### config.mk
export PLATFORM = ihp-sg13g2
export DESIGN_NAME = esn_heap_sequencer
export DESIGN_NICKNAME = d
export VERILOG_FILES = /design/src/rtl/esn_pkg.sv /design/src/rtl/esn_rd_valid_pipe.sv /design/src/rtl/esn_heap_sequencer.sv
export SDC_FILE = /design/constraint.sdc
export NUM_CORES = 1
export LEC_CHECK = 0
export BUFFER_PORTS_ARGS = -buffer_cell sg13g2_buf_4
export CORE_ASPECT_RATIO = 0.5
export CORE_MARGIN = 17
export CORE_UTILIZATION = 32
export CTS_BUF_LIST = sg13g2_buf_16
export CTS_CLUSTER_SIZE = 5
export DETAILED_ROUTE_END_ITERATION = 7
export SKIP_CTS_REPAIR_TIMING = 1
export SLEW_MARGIN = 30
export SYNTH_ARGS = -nofsm -noshare
export SYNTH_HDL_FRONTEND = slang
export SYNTH_SLANG_ARGS = --single-unit
### constraint.sdc
create_clock -name clk -period 2.2 [get_ports clk]
set_input_delay 0.44 -clock clk [delete_from_list [all_inputs] [get_ports clk]]
set_output_delay 0.44 -clock clk [all_outputs]
set_load 0.005 [all_outputs]
### src/rtl/esn_pkg.sv
// Shared encodings for the ESN heap sequencer: FSM states, heap mode codes
// and block-select codes.
package esn_pkg;

   localparam logic [2:0] S_IDLE   = 3'd0;
   localparam logic [2:0] S_LOAD   = 3'd1;
   localparam logic [2:0] S_READ   = 3'd2;
   localparam logic [2:0] S_DRAIN  = 3'd3;
   localparam logic [2:0] S_WB     = 3'd4;
   localparam logic [2:0] S_OUT    = 3'd5;
   localparam logic [2:0] S_ODRAIN = 3'd6;

   localparam logic [1:0] ST_IDLE = 2'b00;
   localparam logic [1:0] ST_LOAD = 2'b01;
   localparam logic [1:0] ST_RUN  = 2'b10;

   localparam logic [2:0] SEL_X    = 3'd0;
   localparam logic [2:0] SEL_W    = 3'd1;
   localparam logic [2:0] SEL_WIN  = 3'd2;
   localparam logic [2:0] SEL_WINB = 3'd3;
   localparam logic [2:0] SEL_WOUT = 3'd4;
   localparam logic [2:0] SEL_NONE = 3'd7;

   function automatic logic [1:0] sram_code(input logic [2:0] s);
      case (s)
         S_IDLE:  return ST_IDLE;
         S_LOAD:  return ST_LOAD;
         default: return ST_RUN;
      endcase
   endfunction

endpackage

### src/rtl/esn_rd_valid_pipe.sv
// Delays the heap read-enable activity and sweep-end markers by RD_LAT cycles
// so they line up with the data emerging from the heap.
module esn_rd_valid_pipe #(
   parameter int RD_LAT = 3
) (
   input  logic clk,
   input  logic nrst,
   input  logic in_valid,
   input  logic in_last,
   output logic out_valid,
   output logic out_last
);

   logic [RD_LAT-1:0] v_sr;
   logic [RD_LAT-1:0] l_sr;

   always_ff @(posedge clk or negedge nrst) begin
      if (!nrst) begin
         v_sr <= '0;
         l_sr <= '0;
      end else begin
         v_sr[0] <= in_valid;
         l_sr[0] <= in_last;
         for (int i = 1; i < RD_LAT; i++) begin
            v_sr[i] <= v_sr[i-1];
            l_sr[i] <= l_sr[i-1];
         end
      end
   end

   assign out_valid = v_sr[RD_LAT-1];
   assign out_last  = l_sr[RD_LAT-1];

endmodule

### src/rtl/esn_heap_sequencer.sv
// Top-level ESN heap sequencer: off-chip load, reservoir update sweeps with PE
// write-back, and a final readout sweep.
module esn_heap_sequencer
   import esn_pkg::*;
#(
   parameter int addr_length = 10,
   parameter int bit_length  = 32,
   parameter int node_num    = 1000,
   parameter int RD_LAT      = 3,
   parameter int STEP_W      = 16
) (
   input  logic                   clk,
   input  logic                   nrst,
   input  logic                   start_load,
   input  logic                   start_run,
   input  logic [STEP_W-1:0]      num_steps,
   input  logic                   load_valid,
   input  logic [bit_length-1:0]  load_data,
   output logic                   load_ready,
   output logic [1:0]             SRAM_State,
   output logic [2:0]             SEL_inSRAM_offchip,
   output logic [addr_length-1:0] addr_inSRAM_offchip,
   output logic [bit_length-1:0]  Data_offchip,
   output logic                   EN_X_inSRAM_n,
   output logic                   EN_update_addr_X_n,
   output logic                   EN_update_addr_W_n,
   output logic                   EN_update_addr_Win_n,
   output logic                   EN_update_addr_Winb_n,
   output logic                   EN_update_addr_Wout_n,
   output logic                   pe_rd_valid,
   output logic                   pe_rd_last,
   output logic                   pe_rd_mode,
   input  logic                   pe_wb_valid,
   output logic                   pe_wb_ready,
   output logic                   busy,
   output logic                   done,
   output logic [STEP_W-1:0]      step_cnt
);

   localparam logic [addr_length-1:0] CNT_LAST   = addr_length'(node_num - 1);
   localparam logic [addr_length-1:0] DRAIN_LAST = addr_length'(RD_LAT - 1);

   logic [2:0]             state, state_next;
   logic [addr_length-1:0] cnt;
   logic [addr_length-1:0] widx;
   logic [2:0]             blk;
   logic [STEP_W-1:0]      steps_q;
   logic [STEP_W-1:0]      step_inc;
   logic                   beat, wb_acc, sweep_end, drain_end, load_end, rd_fin;

   always_comb begin
      beat       = (state == S_LOAD) && load_valid;
      wb_acc     = (state == S_WB) && pe_wb_valid;
      sweep_end  = (cnt == CNT_LAST);
      drain_end  = (cnt == DRAIN_LAST);
      load_end   = beat && (widx == CNT_LAST) && (blk == SEL_WOUT);
      step_inc   = step_cnt + 1'b1;
      state_next = state;
      case (state)
         S_IDLE: begin
            if (start_load)     state_next = S_LOAD;
            else if (start_run) state_next = (num_steps == '0) ? S_OUT : S_READ;
         end
         S_LOAD:   if (load_end)  state_next = S_IDLE;
         S_READ:   if (sweep_end) state_next = S_DRAIN;
         S_DRAIN:  if (drain_end) state_next = S_WB;
         S_WB:     if (wb_acc && sweep_end) state_next = (step_inc < steps_q) ? S_READ : S_OUT;
         S_OUT:    if (sweep_end) state_next = S_ODRAIN;
         S_ODRAIN: if (drain_end) state_next = S_IDLE;
         default:  state_next = S_IDLE;
      endcase
   end

   // Heap-facing outputs follow the state one cycle late, so the write-back enable
   // of the last PE word never overlaps the first read enable of the next sweep.
   always_ff @(posedge clk or negedge nrst) begin
      if (!nrst) begin
         state                 <= S_IDLE;
         cnt                   <= '0;
         widx                  <= '0;
         blk                   <= '0;
         steps_q               <= '0;
         step_cnt              <= '0;
         SRAM_State            <= ST_IDLE;
         SEL_inSRAM_offchip    <= SEL_NONE;
         addr_inSRAM_offchip   <= '0;
         Data_offchip          <= '0;
         EN_X_inSRAM_n         <= 1'b1;
         EN_update_addr_X_n    <= 1'b1;
         EN_update_addr_W_n    <= 1'b1;
         EN_update_addr_Win_n  <= 1'b1;
         EN_update_addr_Winb_n <= 1'b1;
         EN_update_addr_Wout_n <= 1'b1;
         rd_fin                <= 1'b0;
         pe_rd_mode            <= 1'b0;
         load_ready            <= 1'b0;
         pe_wb_ready           <= 1'b0;
         busy                  <= 1'b0;
         done                  <= 1'b0;
      end else begin
         state       <= state_next;
         SRAM_State  <= sram_code(state);
         busy        <= (state_next != S_IDLE);
         load_ready  <= (state_next == S_LOAD);
         pe_wb_ready <= (state_next == S_WB);
         done        <= (state == S_ODRAIN) && (state_next == S_IDLE);

         SEL_inSRAM_offchip <= beat ? blk : SEL_NONE;
         if (beat) begin
            addr_inSRAM_offchip <= widx;
            Data_offchip        <= load_data;
         end

         EN_update_addr_X_n    <= !((state == S_READ) || (state == S_OUT));
         EN_update_addr_W_n    <= (state != S_READ);
         EN_update_addr_Win_n  <= (state != S_READ);
         EN_update_addr_Winb_n <= (state != S_READ);
         EN_update_addr_Wout_n <= (state != S_OUT);
         EN_X_inSRAM_n         <= !wb_acc;
         rd_fin                <= ((state == S_READ) || (state == S_OUT)) && sweep_end;

         // Mode is sticky so it still covers the readout words draining after OUT.
         if (state == S_OUT)       pe_rd_mode <= 1'b1;
         else if (state == S_READ) pe_rd_mode <= 1'b0;

         if (state_next != state)
            cnt <= '0;
         else if ((state == S_READ) || (state == S_OUT) || (state == S_DRAIN) ||
                  (state == S_ODRAIN) || wb_acc)
            cnt <= cnt + 1'b1;

         if ((state == S_IDLE) && (state_next == S_LOAD)) begin
            widx <= '0;
            blk  <= '0;
         end else if (beat) begin
            if (widx == CNT_LAST) begin
               widx <= '0;
               blk  <= (blk == SEL_WOUT) ? SEL_X : blk + 1'b1;
            end else begin
               widx <= widx + 1'b1;
            end
         end

         if ((state == S_IDLE) && start_run && !start_load) begin
            steps_q  <= num_steps;
            step_cnt <= '0;
         end else if (wb_acc && sweep_end) begin
            step_cnt <= step_inc;
         end
      end
   end

   esn_rd_valid_pipe #(
      .RD_LAT (RD_LAT)
   ) u_rd_pipe (
      .clk       (clk),
      .nrst      (nrst),
      .in_valid  (~EN_update_addr_X_n),
      .in_last   (rd_fin),
      .out_valid (pe_rd_valid),
      .out_last  (pe_rd_last)
   );

endmodule

-- Word level (Yosys, flattened, before mapping)
Cells that the tools add are included.
W data, S select, Z words.
- register bits after elaboration: 121
- bits of input ports: 54
- output and inout port bits: 76
- word-level logic and storage cells: 96
- $add $sub $neg: 4
- $lt $le $gt $ge: 1
- eq/ne operators: 15
- muxes and demuxes: 26
- bitwise operators: 1
- reduce and logical (&&, ||, !) cells: 27
- operators with widths (cell ; number):
    $mux W10 ; 5
    $mux W3 ; 15
    $mux W16 ; 2
    $pmux W3 S7 ; 1
    $add A10 B1 Y10 const B ; 2
    $eq A10 B10 Y1 const B ; 2
    $add A16 B1 Y16 const B ; 1
    $logic_not A16 Y1 ; 1
    $lt A16 B16 Y1 ; 1
    $eq A3 B3 Y1 const B ; 5
    $eq A10 B2 Y1 const B ; 1
    $logic_and A1 B1 Y1 ; 10
    $reduce_bool A2 Y1 ; 5
    $eq A3 B1 Y1 const B ; 2
    $eq A3 B2 Y1 const B ; 2
    $logic_not A3 Y1 ; 2
    $logic_or A1 B1 Y1 ; 4
    $pmux W2 S2 ; 1
    $add A3 B1 Y3 const B ; 1
    $logic_not A1 Y1 ; 3
    $ne A3 B2 Y1 const B ; 1
    $ne A3 B3 Y1 ; 1
    $ne A3 B3 Y1 const B ; 1
    $reduce_bool A3 Y1 ; 1
    other kinds (3) ; 4

-- Longest topological paths before layout
Gate-level depths: netlist of the first run.
- depth after elaboration: 10
- depth in mapped cells: 11
- mapped depth without buffers: 8

-- Cells and area by module
Synthesis of the first run repeated with hierarchy kept, for this count alone.
- cell total of the unflattened synthesis: 617
- area total of the unflattened synthesis: 11118.3 um2
- modules (own cells, without submodules) (module ; times used ; cells each ; area each (um2)):
    esn_heap_sequencer ; 1 ; 611 ; 10824.4
    esn_rd_valid_pipe ; 1 ; 6 ; 293.9

-- Worst setup path before layout of the first run
Ideal clock, no wire load.
- path type: in2reg
- start: input num_steps[12]
- end: register blk[0]
- arrival time: 1.534 ns
- required time: 2.080 ns
- path slack: 0.546 ns
- stages: 9
- cells stage by stage: nor4_1 nand4_1 nor4_1 nor2_1 nor3_1 and3_1 buf_1 buf_2 nor2_1
- word-level cells in the longest chain between the ends: 9
- elaborated cells on any way between the ends: 11
- those cells by class: 1 x eq/ne; 5 x mux; 5 x reduce/logical
- ends and longest elaborated chain (element ; line ; RTL):
    from (decl) ; esn_heap_sequencer.sv:16 ; input logic [STEP_W-1:0] num_steps,
    $logic_not A16 Y1 (*) ; esn_heap_sequencer.sv:62 ; else if (start_run) state_next = (num_steps == '0) ? S_OUT : S_READ;
    $mux W3 (*) (2 in series) ; esn_heap_sequencer.sv:62 ;
    $mux W3 (*) ; esn_heap_sequencer.sv:61 ; if (start_load) state_next = S_LOAD;
    $pmux W3 S7 (*) ; esn_heap_sequencer.sv:59 ; case (state)
    $eq A3 B1 Y1 (*) ; esn_heap_sequencer.sv:132 ; if ((state == S_IDLE) && (state_next == S_LOAD)) begin
    $logic_and A1 B1 Y1 (*) ; esn_heap_sequencer.sv:132 ;
    $reduce_bool A2 Y1 (no line) ; -- ;
    $reduce_and A2 Y1 (no line) ; -- ;
    to (signal assigned) ; esn_heap_sequencer.sv:138 ; blk <= (blk == SEL_WOUT) ? SEL_X : blk + 1'b1;
    to (decl) ; esn_heap_sequencer.sv:46 ; logic [2:0] blk;
Mark *: on every way between the ends. The rest lies on a longest branch, timed or not.
A chain may end at the register's enable or synchronous reset.

-- Final worst setup path of the first run
- start: register step_cnt[4]
- end: register state[1]
- word-level cells in the longest chain between the ends: 5
- ends and longest elaborated chain (element ; line ; RTL):
    from (decl) ; esn_heap_sequencer.sv:37 ; output logic [STEP_W-1:0] step_cnt
    from (signal assigned) ; esn_heap_sequencer.sv:148 ; step_cnt <= step_inc;
    $add A16 B1 Y16 ; esn_heap_sequencer.sv:57 ; step_inc = step_cnt + 1'b1;
    $lt A16 B16 Y1 ; esn_heap_sequencer.sv:67 ; S_WB: if (wb_acc && sweep_end) state_next = (step_inc < steps_q) ? S_READ : S_OUT;
    $mux W3 (2 in series) ; esn_heap_sequencer.sv:67 ;
    $pmux W3 S7 ; esn_heap_sequencer.sv:59 ;
    net state_next[1] ; esn_heap_sequencer.sv:43 ; logic [2:0] state, state_next;
    to (signal assigned) ; esn_heap_sequencer.sv:101 ; state <= state_next;
    to (decl) ; esn_heap_sequencer.sv:43 ;
The timed path passes the listed nets, and every way through them passes these cells.

==> qor.txt, run 1 <==
FLOORPLANNING
-------------------------------------------------------------------------------------
Initial standard-cell utilization of the core                                  32.75%
Area enclosed by the die boundary                                        49,010 sq um
Die W                                                                    296.6 microns
FP Rows                                                                            34
Total I/O pin count                                                               130
Core footprint                                                           33,680 sq um
Die Ht                                                                   165.3 microns
Number of tap cells added at floorplan                                              0

MIN PATH
-------------------------------------------------------------------------------------
Worst Hold Class                                                           reg -> reg
Hold Path Sink                                                           u_rd_pipe.v_sr[1]
Min-Delay Startpoint                                                     u_rd_pipe.v_sr[0]
Cell count of the worst hold path                                                   0

WORST SETUP PATH
-------------------------------------------------------------------------------------
CP startpoint kind                                                          flip-flop
Register-to-register setup slack                                               280 ps
Endpoint of the lowest-slack register-to-register path                       state[1]
Critical path class                                                        reg -> reg
Number of cells traversed by the worst register-to-register path                   10
Required time of the worst setup path                                         2360 ps
Kind of capture point of the worst setup path                               flip-flop
Arr. time, crit path                                                          2080 ps
Reg-to-reg critical path startpoint                                       step_cnt[4]
Highest fanout seen on the critical path                                            6

FINISH
-------------------------------------------------------------------------------------
Multi-input logic area                                                     4465 sq um
Final-stage net count                                                             872
Fraction of final layout cells with drive strength greater than 1              22.96%
Seq. cell area                                                             5928 sq um
Area of all placed cells without fillers                                 15,230 sq um
Area growth from synthesis to layout                                           38.07%
Number of standard cells in the layout, taps in and fillers out                   823
Ant. Diodes                                                                         0
Fill cells                                                                      1,908

TIMING
-------------------------------------------------------------------------------------
Final worst-path cycle share                                                   87.11%
Worst Tran Pin Value                                                         492.2 ps
Pins over their fanout limit                                                        1
Number of pins exceeding their max-slew limit in the final report                   0
Largest clock skew in the final design                                       4.773 ps
Tightest slew margin relative to the limit                                     80.37%
Final hold violations                                                               0
Minimum setup slack in the final design                                      283.7 ps
Final-report setup violation count                                                  0
Maximum achievable frequency                                                521.8 MHz
Clock period minus final worst setup slack                                    1916 ps
Unrepaired setup endpoints after global routing                                 false

CLOCK TREE
-------------------------------------------------------------------------------------
Root buffer cell                                                         sg13g2_buf_16
Clock-pin slew of the registers on the worst-case setup and hold paths          20 ps
Number of buffers added by the clock tree synthesis step                           49
Clk Latency, worst-skew pair                                                   280 ps
CTS tree                                                                        built
H-tree levels                                                                       5
Maximum buffer depth of the clock tree                                              3
Clock tree sinks                                                                  121

ROUTE
-------------------------------------------------------------------------------------
Average routed wire per standard cell                                    28.46 microns
Final ANT Viol Nets                                                                 0
Total number of vias                                                            5,098
Initial drt markers                                                               322
First-pass DRT Iterations                                                           5
Total wire length                                                        23,430 microns
Vias per Instance                                                               6.194
Remaining design rule violation count                                               0

SYNTH
-------------------------------------------------------------------------------------
Synthesis warning total                                                             1
Number of nets in the synthesized netlist                                         674
Mean Syn Cell Area                                                        17.79 sq um
Synth Cell Area                                                          11,030 sq um
Primary flip-flop cell chosen by synthesis mapping                       sg13g2_dfrbpq_1
Yosys top cell area share                                                      53.74%
Unique cell type count in the Yosys netlist                                        32
Dominant cell by count in the synthesized netlist                        sg13g2_dfrbpq_1
Portion of the post-synthesis area used by sequential elements                 53.74%
Leading post-synthesis cells by cell area                                sg13g2_dfrbpq_1 54%, sg13g2_mux2_1 9.0%, sg13g2_o21ai_1 5.4%
Post-synthesis sequential element count                                           121
Cell taking the most area after synthesis                                sg13g2_dfrbpq_1
Top cell types by occurrence after synthesis                             121 x sg13g2_dfrbpq_1, 66 x sg13g2_o21ai_1, 57 x sg13g2_nor2_1, 55 x sg13g2_mux2_1
Post-Syn Instances                                                                620

PWR
-------------------------------------------------------------------------------------
Post-route total power                                                       7.309 mW
Power density over the cells                                             480.0 nW/um^2
Leakage                                                                       1296 nW
Worst VDD drop                                                                7118 uV

GRT
-------------------------------------------------------------------------------------
Remaining global-route overflow                                                     0
Wire length of the first global-routing pass                             36,780 microns
Largest net degree at the start of global routing                                  17
GRT Total Usage                                                                6.424%
Via count of the first global-routing pass                                      5,305
Initial antenna violation count                                                     0

RUN STATUS
-------------------------------------------------------------------------------------
Status                                                                   finished with violations
Violations in the final reports                                          fanout limit

PLACE
-------------------------------------------------------------------------------------
Detailed-placement wirelength estimate                                   18,000 microns
# port buffers                                                                    129
Post-Place Cells                                                                  767
Placed cell areas                                                        12,970 sq um
Routability congestion estimate from global placement                          0.4617
Setup slack at placement                                                    -89.64 ps

FLOW RUN
-------------------------------------------------------------------------------------
Maxcap violations                                                                   0

[area by class of cell]
cell class	instances	area share [%]
Sequential cell	121	38.93
Multi-Input combinational cell	414	29.32
Timing Repair Buffer	197	15.66
Clock buffer	49	14.60
Inverter	35	1.251
Clock inverter	7	0.2502
[cells by family (layout without fill, tap and decap cells)]
logic type	after synthesis	after routing	synth area share, %
and+or+nand+nor	210	210	17.36
AOI/OAI and AO/OA	129	129	11.45
DFF	121	121	53.74
buffers and inverters	85	288	5.774
muxes	55	55	9.048
xor gates and xnor gates	20	20	2.632
[worst max path at each step]
| stage | startpoint | to | slack (ps) | cells after the start |
|---|---|---|---|---|
| 3_5_place_dp | num_steps[12] | widx[1] | -90 | 10 |
| 6_report | step_cnt[4] | state[1] | 280 | 10 |
| 2_1_floorplan | num_steps[12] | blk[0] | 550 | 9 |
| 4_1_cts | num_steps[12] | load_ready | 220 | 10 |
| 3_3_place_gp | num_steps[12] | widx[1] | -60 | 10 |
| 5_1_grt | num_steps[12] | widx[1] | 50 | 10 |
[placed cells by master, fill, tap and decap left out, types with 11 or more instances in the layout]
cell type        netlist  layout
sg13g2_nor3_1         18      18
sg13g2_buf_4           3     130
sg13g2_buf_1          37      61
sg13g2_inv_1          35      42
sg13g2_and3_1         11      11
sg13g2_o21ai_1        66      66
sg13g2_dfrbpq_1      121     121
sg13g2_nand2_1        37      37
sg13g2_xor2_1         11      11
sg13g2_nand3_1        12      12
sg13g2_mux2_1         55      55
sg13g2_a21oi_1        37      37
sg13g2_nor2_1         57      57
sg13g2_buf_16          0      49
sg13g2_nand2b_1       11      11
sg13g2_a21o_1         11      11
sg13g2_nand4_1        13      13
[state kept, by name, indices dropped and copies added, names as in the netlist, 10 cells and up]
signal,flops
steps_q,16
cnt,10
addr_inSRAM_offchip,10
Data_offchip,32
step_cnt,16
widx,10
[stage by stage]
step                      hold WS, ps  utilization, %  TNS (ps)
final                           187.8           45.21         0
after CTS                       177.3           45.21         0
after global placement          185.1           38.50    -542.3
after floorplan                 183.6               -         0
after detailed placement        184.5           38.50     -1001
after global routing            187.6           45.21         0
[where the power goes]
part	switching [mW]	internal [mW]
Combinational	0.0421	0.0505
Clock	1.05	3.23
Sequential	0	2.94
Total	1.09	6.22
[worst max-delay path, cell delays in order, from the launching register on]
cell and delay [ps]:
sg13g2_dfrbpq_1 220, sg13g2_nand4_1 160, sg13g2_buf_1 180, sg13g2_buf_1 170, sg13g2_or2_1 170, sg13g2_a22oi_1 120, sg13g2_nand3_1 110, sg13g2_a21o_1 140
sg13g2_a221oi_1 280, sg13g2_nand2b_1 150, sg13g2_a21o_1 100
[layer usage]
| metal | wire length (microns) | share of wire [%] | GRT usage, % | vias to the layer above |
|---|---|---|---|---|
| Metal1 | - | - | - | 2640 |
| Metal2 | 13130 | 56 | 16.79 | 2332 |
| Metal3 | 9725 | 42 | 9.758 | 124 |
| Metal4 | 567 | 2.4 | 0.1010 | 2 |
| Metal5 | 3 | 0.013 | 0 | - |
(Power assumes the default switching activity.)
==> inputs of run 2 (changes only) <==
Settings changed: REMOVE_ABC_BUFFERS set to 1.
==> run 2 against run 1 <==
- the run still ends with fanout limit unresolved
- combinational power grew 3.0%
- flip-flop and latch count unchanged
- first-iteration DRC count is 33% higher
- critical path type unchanged
- worst setup slack improved by 6.0 ps
- via count grew 2.5%
- sequential power barely moved
- power increased by 0.39%
- final cell count up 0.12%
- global-route usage grew 0.059 points
==> qor.txt, run 2 (same netlist as run 1, synthesis figures left out) <==
FLOORPLANNING
-------------------------------------------------------------------------------------
Die Ht                                                                   165.3 microns   unchanged
Core footprint                                                           33,680 sq um   unchanged
Number of tap cells added at floorplan                                              0   unchanged
Die W                                                                    296.6 microns   unchanged
Total I/O pin count                                                               130   unchanged
Area enclosed by the die boundary                                        49,010 sq um   unchanged
Initial standard-cell utilization of the core                                  32.75%   unchanged
FP Rows                                                                            34   unchanged

WORST SETUP PATH
-------------------------------------------------------------------------------------
Reg-to-reg critical path startpoint                                       step_cnt[3]   was step_cnt[4]
Endpoint of the lowest-slack register-to-register path                       state[1]   unchanged
Register-to-register setup slack                                               290 ps   was 280 ps
Required time of the worst setup path                                         2360 ps   about the same
Arr. time, crit path                                                          2070 ps   was 2080 ps
Critical path class                                                        reg -> reg   unchanged
Number of cells traversed by the worst register-to-register path                    9   was 10
CP startpoint kind                                                          flip-flop   unchanged
Highest fanout seen on the critical path                                            8   was 6
Kind of capture point of the worst setup path                               flip-flop   unchanged

FINISH
-------------------------------------------------------------------------------------
Ant. Diodes                                                                         0   unchanged
Area growth from synthesis to layout                                           38.20%   was 38.07%
Largest regs                                                             Data_offchip (32), step_cnt (16), steps_q (16)   unchanged
Most common cell after layout, fill and taps aside                       sg13g2_buf_4   unchanged
Final design utilization                                                       45.25%   was 45.21%
Seq. cell area                                                             5928 sq um   unchanged
Multi-input logic area                                                     4465 sq um   unchanged
Final-stage net count                                                             873   was 872
Commonest cells after routing, fill and taps aside                       129 x sg13g2_buf_4, 121 x sg13g2_dfrbpq_1, 66 x sg13g2_o21ai_1   was 130 x sg13g2_buf_4, 121 x sg13g2_dfrbpq_1, 66 x sg13g2_o21ai_1
Number of standard cells in the layout, taps in and fillers out                   824   was 823
Fill cells                                                                      1,894   was 1,908
Number of flip-flops under the largest register name                               32   unchanged
Most flop-heavy register                                                 Data_offchip   unchanged
Fraction of final layout cells with drive strength greater than 1              22.82%   was 22.96%

TIMING
-------------------------------------------------------------------------------------
Pins over their fanout limit                                                        1   unchanged
Number of pins exceeding their max-slew limit in the final report                   0   unchanged
Final worst-path cycle share                                                   86.83%   was 87.11%
Minimum setup slack in the final design                                      289.6 ps   was 283.7 ps
Total negative slack                                                             0 ps   unchanged
Tightest slew margin relative to the limit                                     81.03%   was 80.37%
Maximum achievable frequency                                                523.5 MHz   was 521.8 MHz
Unrepaired setup endpoints after global routing                                 false   unchanged
Final-report setup violation count                                                  0   unchanged
Final hold violations                                                               0   unchanged
Largest clock skew in the final design                                       5.079 ps   was 4.773 ps
Clock period minus final worst setup slack                                    1910 ps   was 1916 ps
Worst Tran Pin Value                                                         475.7 ps   was 492.2 ps

ROUTE
-------------------------------------------------------------------------------------
Initial drt markers                                                               427   was 322
Total wire length                                                        23,710 microns   was 23,430 microns
Total number of vias                                                            5,227   was 5,098
First-pass DRT Iterations                                                           4   was 5
Final ANT Viol Nets                                                                 0   unchanged
Vias per Instance                                                               6.343   was 6.194
Average routed wire per standard cell                                    28.78 microns   was 28.46 microns
Remaining design rule violation count                                               0   unchanged

RUN STATUS
-------------------------------------------------------------------------------------
Violations in the final reports                                          fanout limit   unchanged
Status                                                                   finished with violations   unchanged

PLACE
-------------------------------------------------------------------------------------
Post-Place Cells                                                                  768   was 767
Setup slack at placement                                                     162.7 ps   was -89.64 ps
Routability congestion estimate from global placement                          0.4624   was 0.4617
# port buffers                                                                    129   unchanged
Detailed-placement wirelength estimate                                   18,020 microns   was 18,000 microns

GRT
-------------------------------------------------------------------------------------
Initial antenna violation count                                                     0   unchanged
GRT Total Usage                                                                6.483%   was 6.424%
Remaining global-route overflow                                                     0   unchanged
Largest net degree at the start of global routing                                  17   unchanged
Via count of the first global-routing pass                                      5,316   was 5,305
Wire length of the first global-routing pass                             37,250 microns   was 36,780 microns

CLOCK TREE
-------------------------------------------------------------------------------------
Number of buffers added by the clock tree synthesis step                           49   unchanged
Clock tree sinks                                                                  121   unchanged
Clock-pin slew of the registers on the worst-case setup and hold paths          20 ps   about the same
CTS tree                                                                        built   unchanged
H-tree levels                                                                       5   unchanged
Maximum buffer depth of the clock tree                                              3   unchanged
Root buffer cell                                                         sg13g2_buf_16   unchanged
Clk Latency, worst-skew pair                                                   280 ps   about the same

FLOW RUN
-------------------------------------------------------------------------------------
Maxcap violations                                                                   0   unchanged

PWR
-------------------------------------------------------------------------------------
Internal cell power                                                          6.222 mW   was 6.220 mW
Clock network fraction of total power                                           58.6%   was 58.5%
Leakage                                                                       1297 nW   was 1296 nW
Worst VDD drop                                                                7244 uV   was 7118 uV
Net switching power of the design                                            1.114 mW   was 1.088 mW
Combinational Power Share                                                        1.3%   about the same
Share of total power in sequential cells                                        40.1%   was 40.2%
Power density over the cells                                             481.4 nW/um^2   was 480.0 nW/um^2
Proportion of total power due to net switching                                 15.19%   was 14.88%

MIN PATH
-------------------------------------------------------------------------------------
Hold Path Sink                                                           u_rd_pipe.v_sr[2]   was u_rd_pipe.v_sr[1]
Min-Delay Startpoint                                                     u_rd_pipe.v_sr[1]   was u_rd_pipe.v_sr[0]
Cell count of the worst hold path                                                   0   unchanged
Worst Hold Class                                                           reg -> reg   unchanged

==> run 2: cell count changes in the layout (fill, tap and decap cells not counted) <==
cell,delta
sg13g2_buf_8,+1
sg13g2_buf_1,+2
sg13g2_buf_2,-1
sg13g2_buf_4,-1
==> run 2: how the worst max path moves through the flow <==
stage | start | to | depth (start not counted)
2_1_floorplan | state[2] | widx[6] | 6
3_3_place_gp | num_steps[3] | cnt[3] | 11
3_5_place_dp | num_steps[12] | cnt[7] | 12
4_1_cts | step_cnt[5] | state[1] | 9
5_1_grt | step_cnt[3] | state[1] | 9
6_report | step_cnt[3] | state[1] | 9
==> run 2: metrics by stage <==
stage               power [mW]  hold WS (ps)  area [sq um]
floorplan                2.964         183.6         10580
global placement         3.056         184.9         12980
detailed placement       3.057         184.2         12980
CTS                      7.369         189.5         15240
global route             7.501         193.5         15240
finish                   7.338         189.3         15240
==> run 2: critical path, stage by stage, from the launching register on <==
cell,delay (ps)
sg13g2_dfrbpq_1,250
sg13g2_nand4_1,130
sg13g2_buf_1,140
sg13g2_nor4_1,270
sg13g2_mux2_1,220
sg13g2_a221oi_1,200
sg13g2_o21ai_1,90
sg13g2_a221oi_1,210
sg13g2_nand2b_1,150
sg13g2_a21o_1,110
==> run 2: layout make-up <==
type / count / share of cell area, %
clock inverters: 7 / 0.2500
flip-flops and latches: 121 / 38.89
multi-input cells: 414 / 29.29
repair buffers: 198 / 15.74
clock buffers: 49 / 14.58
inverters: 35 / 1.250
==> run 2: power groups by stage <==
| stage | sequential, mW | combinational, mW | clock, mW |
|---|---|---|---|
| 2_1_floorplan | 2.96 | 0.00149 | 0 |
| 3_3_place_gp | 2.96 | 0.0950 | 0 |
| 3_5_place_dp | 2.96 | 0.0968 | 0 |
| 4_1_cts | 2.94 | 0.0972 | 4.33 |
| 5_1_grt | 2.94 | 0.105 | 4.46 |
| 6_report | 2.94 | 0.0955 | 4.30 |
==> run 2: layer usage <==
| metal | GRT usage (%) | part of all wire, % | up-vias | wire, microns |
|---|---|---|---|---|
| Metal5 | 0 | 0.084 | - | 20 |
| Metal3 | 9.368 | 39 | 138 | 9299 |
| Metal2 | 17.58 | 57 | 2441 | 13600 |
| Metal1 | - | - | 2646 | - |
| Metal4 | 0.1102 | 3.3 | 2 | 789 |
